--- src/rtl/sat_acc_pkg.sv ---
// Shared types and constants for the saturating frame accumulator.
// Saturation limits are computed from the sample width.
package sat_acc_pkg;

    typedef enum logic {
        ACCUM = 1'b0,
        OUT   = 1'b1
    } state_t;

    // Largest value representable in n-bit two's complement.
    function automatic longint sat_max(input int unsigned n);
        return (longint'(1) <<< (n - 1)) - longint'(1);
    endfunction

    // Smallest value representable in n-bit two's complement.
    function automatic longint sat_min(input int unsigned n);
        return -(longint'(1) <<< (n - 1));
    endfunction

endpackage

--- src/rtl/n_bit_adder.sv ---
// Plain N-bit ripple adder with carry-in.
// Overflow handling belongs to the caller.
module n_bit_adder #(
    parameter int N = 8
) (
    input  logic [N-1:0] A,
    input  logic [N-1:0] B,
    input  logic         cin,
    output logic [N-1:0] S
);

    assign S = A + B + {{(N-1){1'b0}}, cin};

endmodule

--- src/rtl/sat_accumulator.sv ---
// Sums LEN signed samples per frame with saturation, then presents the result
// on a valid/ready output until it is taken.
module sat_accumulator
    import sat_acc_pkg::*;
#(
    parameter int N   = 8,
    parameter int LEN = 4
) (
    input  logic         clk,
    input  logic         rstn,
    input  logic         clr,
    input  logic         in_valid,
    output logic         in_ready,
    input  logic [N-1:0] in_data,
    output logic         out_valid,
    input  logic         out_ready,
    output logic [N-1:0] out_sum,
    output logic         out_ovf
);

    localparam int CW = $clog2(LEN);
    localparam logic [N-1:0]  SAT_HI = N'(sat_max(N));
    localparam logic [N-1:0]  SAT_LO = N'(sat_min(N));
    localparam logic [CW-1:0] LAST   = CW'(LEN - 1);

    state_t        state_q, state_d;
    logic [N-1:0]  acc_q, acc_d;
    logic [CW-1:0] count_q, count_d;
    logic          ovf_q, ovf_d;

    logic [N-1:0]  sum;
    logic          sat_hit;
    logic [N-1:0]  sat_val;

    n_bit_adder #(.N(N)) u_adder (
        .A   (acc_q),
        .B   (in_data),
        .cin (1'b0),
        .S   (sum)
    );

    // Overflow only when both operands share a sign the result does not.
    assign sat_hit = (acc_q[N-1] == in_data[N-1]) && (sum[N-1] != acc_q[N-1]);
    assign sat_val = sat_hit ? (acc_q[N-1] ? SAT_LO : SAT_HI) : sum;

    always_comb begin
        state_d = state_q;
        acc_d   = acc_q;
        count_d = count_q;
        ovf_d   = ovf_q;
        case (state_q)
            ACCUM: begin
                if (in_valid) begin
                    acc_d = sat_val;
                    ovf_d = ovf_q | sat_hit;
                    if (count_q == LAST) begin
                        count_d = '0;
                        state_d = OUT;
                    end else begin
                        count_d = count_q + CW'(1);
                    end
                end
            end
            OUT: begin
                if (out_ready) begin
                    state_d = ACCUM;
                    acc_d   = '0;
                    count_d = '0;
                    ovf_d   = 1'b0;
                end
            end
            default: state_d = ACCUM;
        endcase
        // Abort wins over any handshake in the same cycle.
        if (clr) begin
            state_d = ACCUM;
            acc_d   = '0;
            count_d = '0;
            ovf_d   = 1'b0;
        end
    end

    always_ff @(posedge clk) begin
        if (!rstn) begin
            state_q <= ACCUM;
            acc_q   <= '0;
            count_q <= '0;
            ovf_q   <= 1'b0;
        end else begin
            state_q <= state_d;
            acc_q   <= acc_d;
            count_q <= count_d;
            ovf_q   <= ovf_d;
        end
    end

    assign in_ready  = (state_q == ACCUM);
    assign out_valid = (state_q == OUT);
    assign out_sum   = acc_q;
    assign out_ovf   = ovf_q;

endmodule

--- config.mk ---
export PLATFORM = ihp-sg13g2
export DESIGN_NAME = sat_accumulator
export DESIGN_NICKNAME = d
export VERILOG_FILES = /design/src/rtl/sat_acc_pkg.sv /design/src/rtl/n_bit_adder.sv /design/src/rtl/sat_accumulator.sv
export SDC_FILE = /design/constraint.sdc
export NUM_CORES = 1
export LEC_CHECK = 0
export ABC_AREA = 1
export BUFFER_PORTS_ARGS = -buffer_cell sg13g2_buf_2
export CAP_MARGIN = 20
export CORE_AREA = 18 18 81 84
export CTS_BUF_LIST = sg13g2_buf_16
export DETAILED_ROUTE_END_ITERATION = 12
export DIE_AREA = 0 0 99 102
export PLACE_DENSITY = 0.72
export SLEW_MARGIN = 10
export SYNTH_ARGS = -nofsm -noshare
export SYNTH_HDL_FRONTEND = slang
export SYNTH_HIERARCHICAL = 1
export SYNTH_SLANG_ARGS = --single-unit
--- constraint.sdc ---
create_clock -name clk -period 2.5 [get_ports clk]
set_input_delay 0.75 -clock clk [delete_from_list [all_inputs] [get_ports clk]]
set_output_delay 0.75 -clock clk [all_outputs]
set_load 0.02 [all_outputs]
* Yosys cells after proc, flatten, opt, wreduce, memory -nomap -nowiden
Index checks and enable logic that the tools add are counted.
** Cells by class
- Multiplexer cells :: 16
- Bitwise logic cells :: 3
- Reduce and logical (&&, ||, !) cells :: 3
- Eq/ne operators :: 5
- $add $sub $neg :: 2
** Operators by type and width (number)
- 2-to-1 mux 8 bit :: 4
- case mux 8 bit (2 select lines) :: 1
- adder 8 bit :: 1
- 2-to-1 mux 2 bit :: 3
- 2-to-1 mux 1 bit :: 5
- inequality test 2 bit, second input constant :: 2
- case mux 1 bit (2 select lines) :: 2
- case mux 2 bit (2 select lines) :: 1
- adder 2 x 1 -> 2 bit, second input constant :: 1
- equality test 2 bit, second input constant :: 1
- inverter 1 bit :: 2
- AND reduction 2 bit :: 1
- OR reduction 2 bit :: 1
- equality test 1 bit :: 1
- logical AND 1 bit :: 1
- inequality test 1 bit :: 1
- OR 1 bit :: 1
** Storage, ports and cells
- Input port bits :: 13
- Flip-flop bits (word level) :: 12
- Output and inout port bits :: 11
- Logic and storage cells :: 33

* Longest topological paths before layout
Gate-level depths: netlist of the first run.
- Depth after elaboration :: 6
- Gate-level depth with buffers :: 21
- Gate-level depth less buffers :: 21

* By module
Netlist of the first run, hierarchy kept.
** Modules (own cells, without submodules)
- sat_accumulator :: area an instance 1219.2 µm², instances 1, sequential area each 587.9 µm², cells an instance 89
- n_bit_adder :: area an instance 457.2 µm², instances 1, sequential area each 0.0 µm², cells an instance 41

* Worst setup path after synthesis of the first run
No wires, ideal clock.
- Kind :: input -> register
- From :: input port in_data[1]
- To :: register acc_q[0] (netlist: out_sum[0])
- Arrival :: 1.846 ns
- Slack :: 0.536 ns
- Setup time :: 0.118 ns
- Stages :: 18
- Path through :: xor2_1 nand2_1 nand2_2 nand2_2 nand2_2 nand2_2 nand2_2 nand2_2 nand2_2 nand2_2 nand2_2 nand2_2 nand3_1 nand2_2 nor2_1 nor3_1 nor2_1 nor2b_1
** On the way
- Cells in the longest elaborated chain, start to end :: 6
** Ends and longest elaborated chain
- from (decl) :: line sat_accumulator.sv:14 : input logic [N-1:0] in_data,
- adder 8 bit :: line n_bit_adder.sv:12 : assign S = A + B + {{(N-1){1'b0}}, cin};
- named net sum[7] :: line sat_accumulator.sv:31 : logic [N-1:0] sum;
- inequality test 1 bit :: line sat_accumulator.sv:43 : assign sat_hit = (acc_q[N-1] == in_data[N-1]) && (sum[N-1] != acc_q[N-1]);
- logical AND 1 bit :: line sat_accumulator.sv:43
- 2-to-1 mux 8 bit :: line sat_accumulator.sv:44 : assign sat_val = sat_hit ? (acc_q[N-1] ? SAT_LO : SAT_HI) : sum;
- 2-to-1 mux 8 bit :: line sat_accumulator.sv:53 : if (in_valid) begin
- case mux 8 bit (2 select lines) :: line sat_accumulator.sv:51 : case (state_q)
- to (signal assigned) :: line sat_accumulator.sv:86 : acc_q <= '0;
- to (signal assigned) :: line sat_accumulator.sv:91 : acc_q <= acc_d;
- to (decl) :: line sat_accumulator.sv:27 : logic [N-1:0] acc_q, acc_d;
The timed path passes the listed nets, and every way through them passes these cells. The select of a mux whose other input is x is not followed.
A chain may end at the register's enable or synchronous reset.

* Worst setup path in the final report of the first run
- From :: input port in_data[0]
- To :: register acc_q[3] (netlist: out_sum[3])
The elaborated chain is that of the path after synthesis.

==> flow_summary_export.csv, run 1 <==
group,metric,value,unit
status,status,"complete, no violations",
hold_path,hold_depth,2,
global_routing,metal4_usage,0,%
global_routing,grt_first_pass_wirelength,4820,um
critical_path,crit_type,"in2reg",
global_routing,grt_antenna_before_repair,0,
routing,wl_per_cell,18.0,um
synthesis,synth_top_area_share,35.1,%
floorplanning,coreArea,0.00401,mm^2
critical_path,r2r_slack,840,ps
sta,setup_viol,0,
clock_network,cts.sinks,12,
final_layout,final_cells,169,
sta,period_needed,2130,ps
critical_path,crit_chain,"buf_2 -> nand2_1 -> o21ai_1 -> nand2_1 -> nand2_2 -> nand2_2 -> nand2_2 -> nand2_2 -> nand2_2 -> nand2_2 -> nand2_2 -> nand2_2 -> nand2_2 -> nand2_2 -> nand3_1 -> nand2_2 -> nor2_1 -> nor3_1 -> nor2_1 -> nor2b_1",
global_routing,grt_max_degree,9,
routing,ant_nets,0,
final_layout,final_common_cell,"buf_2",
clock_network,postCtsHoldBufs,0,
floorplanning,die_w,99,um
sta,fmax,0.469,GHz
clock_network,clock_latency,120,ps
global_routing,grt_usage,4.37,%
critical_path,crit_fanout,7,
clock_network,cts_root_buffer,"buf_16",
global_routing,metal3_usage,7.17,%
critical_path,critPathMostFrequentCell,"nand2_2",
synthesis,postSynthAreaPerCell,12.9,um^2
routing,vias,844,
final_layout,finalInstanceArea,0.00211,mm^2
sta,fanout_violations,0,
critical_path,worst_setup_path_end_kind,"flop",
clock_network,htreeDepth,1,
critical_path,crit_path_max_incr_delay,240,ps
placement,dpl.cell_count,166,
final_layout,fillCellCount,259,
critical_path,path_buf_inv,1,
final_layout,final_util,52.5,%
global_routing,metal2_usage,10.6,%
final_layout,final_nets,184,
synthesis,yosys.area.top_type,"dfrbpq_1",
routing,post_drt_via_cell_ratio,4.99,
power,p_seq_share,45.8,%
synthesis,synth_mux_area_share,0,%
final_layout,drive_above_1_share,26.6,%
critical_path,rr_worst_depth,19,
placement,place_congestion,0.483,
critical_path,cp-start-kind,"input port",
sta,grt_setup_unrepaired,"no",
power,swShare,19.5,%
global_routing,busiest_layer,"Metal2",
routing,drt_first_iter_violations,38,
floorplanning,start_util,41.8,%
clock_network,cts_setup_buffers,0,
critical_path,arrival,2140,ps
power,p_per_area,289,mW/mm^2
routing,drc,0,
final_layout,antenna_cells,0,
placement,numPortBuffers,23,
synthesis,post_synth_instance_area,0.00168,mm^2
critical_path,critical_path_required,2510,ps
floorplanning,die_y,102,um
synthesis,ys_seq_area_share,35.1,%
synthesis,synthDistinctLibCells,21,
clock_network,clock_path_buffers,2,
sta,relSlewSlack,89.1,%
power,p_clk_share,38.2,%
clock_network,cts_tree,"done",
hold_path,hold_class,"reg2reg",
synthesis,yosys.area_share.xor_xnor,12.1,%
synthesis,synth-simple-area-share,40.6,%
critical_path,path_depth,20,
power,p_int,0.490,mW
sta,worstMarginPinSlew,274,ps
placement,placed_area,0.00197,mm^2
placement,dpl.hpwl,2490,um
sta,period_share,85.3,%
synthesis,yosys-top-cells-area,"dfrbpq_1 35%, xor2_1 10%, nand2_2 9.1%",
routing,drt_wl_total,3050,um
synthesis,synth_compound_gate_area_share,4.98,%
floorplanning,io_pins,24,
global_routing,overflow,0,
power,p_comb_share,16.0,%
critical_path,slowest_stage,"nor2_1",
sta,drv_slew,0,
synthesis,synth_warnings,4,
sta,skew,0.471,ps
sta,finalHoldViolations,0,
critical_path,critPathTopFamily,"simple AND/OR/NAND/NOR gates",
final_layout,area_growth,25.6,%
synthesis,synth-seq-cells,12,
final_layout,layout_common_cells,"23 x buf_2, 20 x nand2_1, 14 x nand2_2",
power,peakVddDrop,1.42,mV
clock_network,cts_made_buffers,3,
power,power.leakage,128,nW
routing,first_pass_iters,4,
floorplanning,taps,0,
floorplanning,dieArea,0.0101,mm^2
flow_run,cap_violations,0,
floorplanning,rows,17,
clock_network,clk_pin_slew_worst_paths,20,ps
clock_network,cts-resized-gates,0,
synthesis,synth_comb_area_leader,"simple AND/OR/NAND/NOR gates",
sta,fin_setup_tns,0,ps
global_routing,grt_pass1_vias,821,
synthesis,synthCells,130,
power,p_sw,0.119,mW
-- cell families (layout without fill, tap and decap cells) --
group	after synthesis	after routing
DFF	12	12
buffers and inverters	15	43
and+or+nand+nor	78	78
xor gates and xnor gates	14	14
other	2	13
AOI/OAI and AO/OA	9	9
-- path summary, 6_finish.rpt --
check,start,end
hold reg to reg,count_q[1],count_q[1]
setup reg to reg,out_sum[0],out_sum[3]
setup / recovery,in_data[0],out_sum[3]
hold / removal,count_q[1],count_q[1]
-- worst min-delay path, cell delays in order (launching register included) --
cell	delay (ps)
dfrbpq_1	170
a21oi_1	50
nor3_1	30
-- sequential cells by signal, summed over array words and instances, names as in the netlist --
name and cells:
out_valid 1, count_q 2, out_ovf 1, out_sum 8
-- power by group through the flow --
| stage | logic, mW | registers [mW] | clock network [mW] |
|---|---|---|---|
| after global placement | 0.0933 | 0.280 | 0 |
| after CTS | 0.0976 | 0.279 | 0.236 |
| final | 0.0973 | 0.279 | 0.233 |
| after floorplan | 0.0667 | 0.284 | 0 |
| after detailed placement | 0.0968 | 0.281 | 0 |
| after global routing | 0.108 | 0.280 | 0.246 |
-- per-layer routing --
layer / vias up / wire length [um]
Metal1: 486 / -
Metal2: 350 / 1700
Metal3: 8 / 1310
Metal4: 0 / 31
Metal5: - / 0
-- cell usage after synthesis (all sizes together) --
library cell   n
dfrbpq        12
o21ai          3
buf            2
nor2          13
nand3         12
a22oi          1
a21oi          5
tielo          1
xnor2          2
nor3          10
tiehi          1
nand2b         1
nor2b          8
nand2         34
xor2          12
inv           13
-- cell type report --
cell class                      count  area [um^2]  share of cell area [%]
Clock buffer                        3          136                    6.46
Inverter                           13         83.5                    3.96
Multi-Input combinational cell    101          967                    45.9
Sequential cell                    12          588                    27.9
Tie cell                           13         94.3                    4.48
Timing Repair Buffer               27          238                    11.3
-- through the flow --
| step | setup WS, ps | power (mW) | hold WS [ps] |
|---|---|---|---|
| finish | 367 | 0.609 | 286 |
| CTS | 345 | 0.612 | 285 |
| floorplan | 536 | 0.351 | 265 |
| global route | 176 | 0.634 | 299 |
| global placement | 299 | 0.373 | 281 |
| detailed placement | 220 | 0.377 | 279 |
Note: power is estimated with default switching activity, not from simulation.
==> run 2: changes to the inputs <==
--- a/config.mk
+++ b/config.mk
@@ -12,9 +12,8 @@
 export CTS_BUF_LIST = sg13g2_buf_16
 export DETAILED_ROUTE_END_ITERATION = 12
 export DIE_AREA = 0 0 99 102
-export PLACE_DENSITY = 0.72
+export PLACE_DENSITY = 0.65
 export SLEW_MARGIN = 10
 export SYNTH_ARGS = -nofsm -noshare
 export SYNTH_HDL_FRONTEND = slang
-export SYNTH_HIERARCHICAL = 1
 export SYNTH_SLANG_ARGS = --single-unit
==> flow_summary_export.csv, run 2 <==
group,metric,value,unit
critical_path,crit_fanout,8,
hold_path,hold_class,"reg2reg",
floorplanning,io_pins,24,
routing,vias,701,
placement,pre_cts_ws,344,ps
critical_path,critPathTopFamily,"simple AND/OR/NAND/NOR gates",
flow_run,cap_violations,0,
critical_path,rr_worst_depth,15,
sta,worstMarginPinSlew,238,ps
routing,post_drt_via_cell_ratio,5.01,
routing,drc,0,
clock_network,cts_root_buffer,"buf_16",
final_layout,layout_common_cells,"23 x buf_2, 16 x nand2_1, 12 x nand2_2, 12 x dfrbpq_1, 12 x tiehi",
critical_path,cp-start-kind,"input port",
routing,metal2Wirelength,1450,um
power,power.leakage,143,nW
floorplanning,taps,0,
sta,grt_setup_unrepaired,"no",
critical_path,worst_setup_path_end_kind,"flop",
sta,period_share,81.0,%
floorplanning,coreArea,0.00401,mm^2
synthesis,synth-main-ff-cell,"dfrbpq_1",
sta,setup_viol,0,
routing,wl_metal4,12,um
floorplanning,rows,17,
synthesis,yosys-top-cells-area,"dfrbpq_1 41%, nand2_2 9.0%, nand2_1 8.0%",
final_layout,fillCellCount,262,
final_layout,final_util,46.1,%
synthesis,synthCells,104,
synthesis,synth_top_area_share,40.7,%
sta,finalHoldViolations,0,
synthesis,synth_warnings,1,
routing,drt_wl_total,2650,um
global_routing,grt_max_degree,9,
final_layout,antenna_cells,0,
critical_path,r2r-end,"out_sum[5]",
final_layout,final_common_cell,"buf_2",
synthesis,synth_common_cells,"16 x nand2_1, 12 x dfrbpq_1, 12 x nand2_2, 10 x nor2_1, 10 x o21ai_1",
sta,postLayoutSetupSlackWorst,474,ps
critical_path,startpoint,"in_data[0]",
final_layout,final_nets,155,
routing,first_pass_iters,4,
synthesis,ys_seq_area_share,40.7,%
global_routing,grt_pass1_vias,734,
synthesis,yosys.area.top_type,"dfrbpq_1",
placement,place_congestion,0.469,
synthesis,post_synth_instance_area,0.00145,mm^2
clock_network,clock_path_buffers,2,
power,peakVddDrop,3.05,mV
sta,skew,0.428,ps
synthesis,yosysMostFrequentCell,"nand2_1",
clock_network,clock_latency,120,ps
clock_network,cts_made_buffers,3,
hold_path,hold_depth,2,
clock_network,htreeDepth,1,
sta,fin_setup_tns,0,ps
clock_network,cts.sinks,12,
critical_path,crit_type,"in2reg",
final_layout,area_growth,27.7,%
global_routing,grt_usage,3.90,%
synthesis,synth-seq-cells,12,
routing,ant_nets,0,
critical_path,critPathMostFrequentCell,"nand2_2",
power,p_per_area,309,mW/mm^2
synthesis,postSynthAreaPerCell,13.9,um^2
critical_path,critical_path_required,2500,ps
final_layout,largest_reg_flops,8,
critical_path,crit_chain,"buf_2 -> nand2_2 -> o21ai_1 -> nand2_2 -> nand2_2 -> nand2_2 -> nand2_2 -> nand2_2 -> nand2_2 -> nand2_2 -> nand2_2 -> nand2_2 -> nand3_1 -> and2_1 -> nand3b_1 -> a21oi_1",
sta,fanout_violations,0,
critical_path,crit_path_max_incr_delay,220,ps
clock_network,clk_pin_slew_worst_paths,20,ps
sta,fmax,0.494,GHz
status,status,"complete, no violations",
critical_path,arrival,2020,ps
critical_path,path_buf_inv,1,
sta,period_needed,2030,ps
routing,wl_per_cell,19.0,um
sta,relSlewSlack,90.5,%
hold_path,min_to,"out_ovf",
hold_path,hp-start,"out_ovf",
floorplanning,die_y,102,um
floorplanning,dieArea,0.0101,mm^2
clock_network,cts_setup_buffers,0,
synthesis,synthDistinctLibCells,21,
global_routing,grt_antenna_before_repair,0,
placement,numPortBuffers,23,
placement,dpl.hpwl,2210,um
floorplanning,start_util,36.1,%
final_layout,drive_above_1_share,30.0,%
global_routing,overflow,0,
clock_network,postCtsHoldBufs,0,
critical_path,r2r_slack,940,ps
clock_network,cts-resized-gates,0,
critical_path,r2r-start,"out_sum[0]",
sta,drv_slew,0,
clock_network,cts_tree,"done",
routing,wl_metal3,1190,um
critical_path,slowest_stage,"and2_1",
floorplanning,die_w,99,um
global_routing,grt_first_pass_wirelength,4280,um
routing,drt_first_iter_violations,28,
## run 2: cell types whose count changed after synthesis, sizes merged, moves of 6 or more
cell / change
inv: -7
nand2: -6
nand3: -6
nor3: -9
o21ai: +7
xor2: -7
## run 2: power by group
group	total, mW	switching, mW	internal [mW]
clock network	0.234	0.0592	0.175
logic	0.0619	0.0342	0.0277
registers	0.274	0.00449	0.270
## run 2: stage by stage
stage                     hold slack, ps  std cells  power [mW]  cell area (um^2)
after floorplan                      285        115       0.319              1530
after global routing                 312        140       0.594              1850
after CTS                            295        140       0.577              1850
final                                292        140       0.570              1850
after detailed placement             289        137       0.338              1710
after global placement               284        137       0.336              1710
## run 2: layout make-up
type | count | area [um^2] | share of cell area, %
clock buffer | 3 | 136 | 7.37
tie | 12 | 87.1 | 4.72
timing repair buffer | 24 | 216 | 11.7
inverter | 6 | 32.7 | 1.77
multi-input combinational | 83 | 787 | 42.6
sequential | 12 | 588 | 31.8
## run 2: tightest hold or removal path: cells and delay by family (launching register included)
family	cells	cell delay, ps
buffers and inverters	1	30
AOI/OAI and AO/OA	1	50
DFF	1	170
## run 2: how the worst max path moves through the flow
| stage | end | cells after the start |
|---|---|---|
| after floorplan | out_sum[7] | 17 |
| after global placement | out_sum[7] | 17 |
| after detailed placement | out_sum[5] | 16 |
| after CTS | out_sum[5] | 16 |
| after global routing | out_sum[5] | 16 |
| final | out_sum[5] | 16 |
## run 2: cells by family (layout without fill, tap and decap cells)
group	after synthesis	count (layout)	share of synthesized area, %
AND/OR/NAND/NOR	57	57	35.6
XOR/XNOR	6	6	6.02
buffers and inverters	8	33	4.39
AO/OA/AOI/OAI	20	20	12.8
other	1	12	0.502
flip-flops	12	12	40.7
## run 2: per-layer routing
metal | part of all wire, % | track usage [%] | up-vias
Metal1 | - | - | 409
Metal2 | 55 | 9.59 | 284
Metal5 | 0 | 0 | -
Metal4 | 0.45 | 0 | 0
Metal3 | 45 | 6.32 | 8
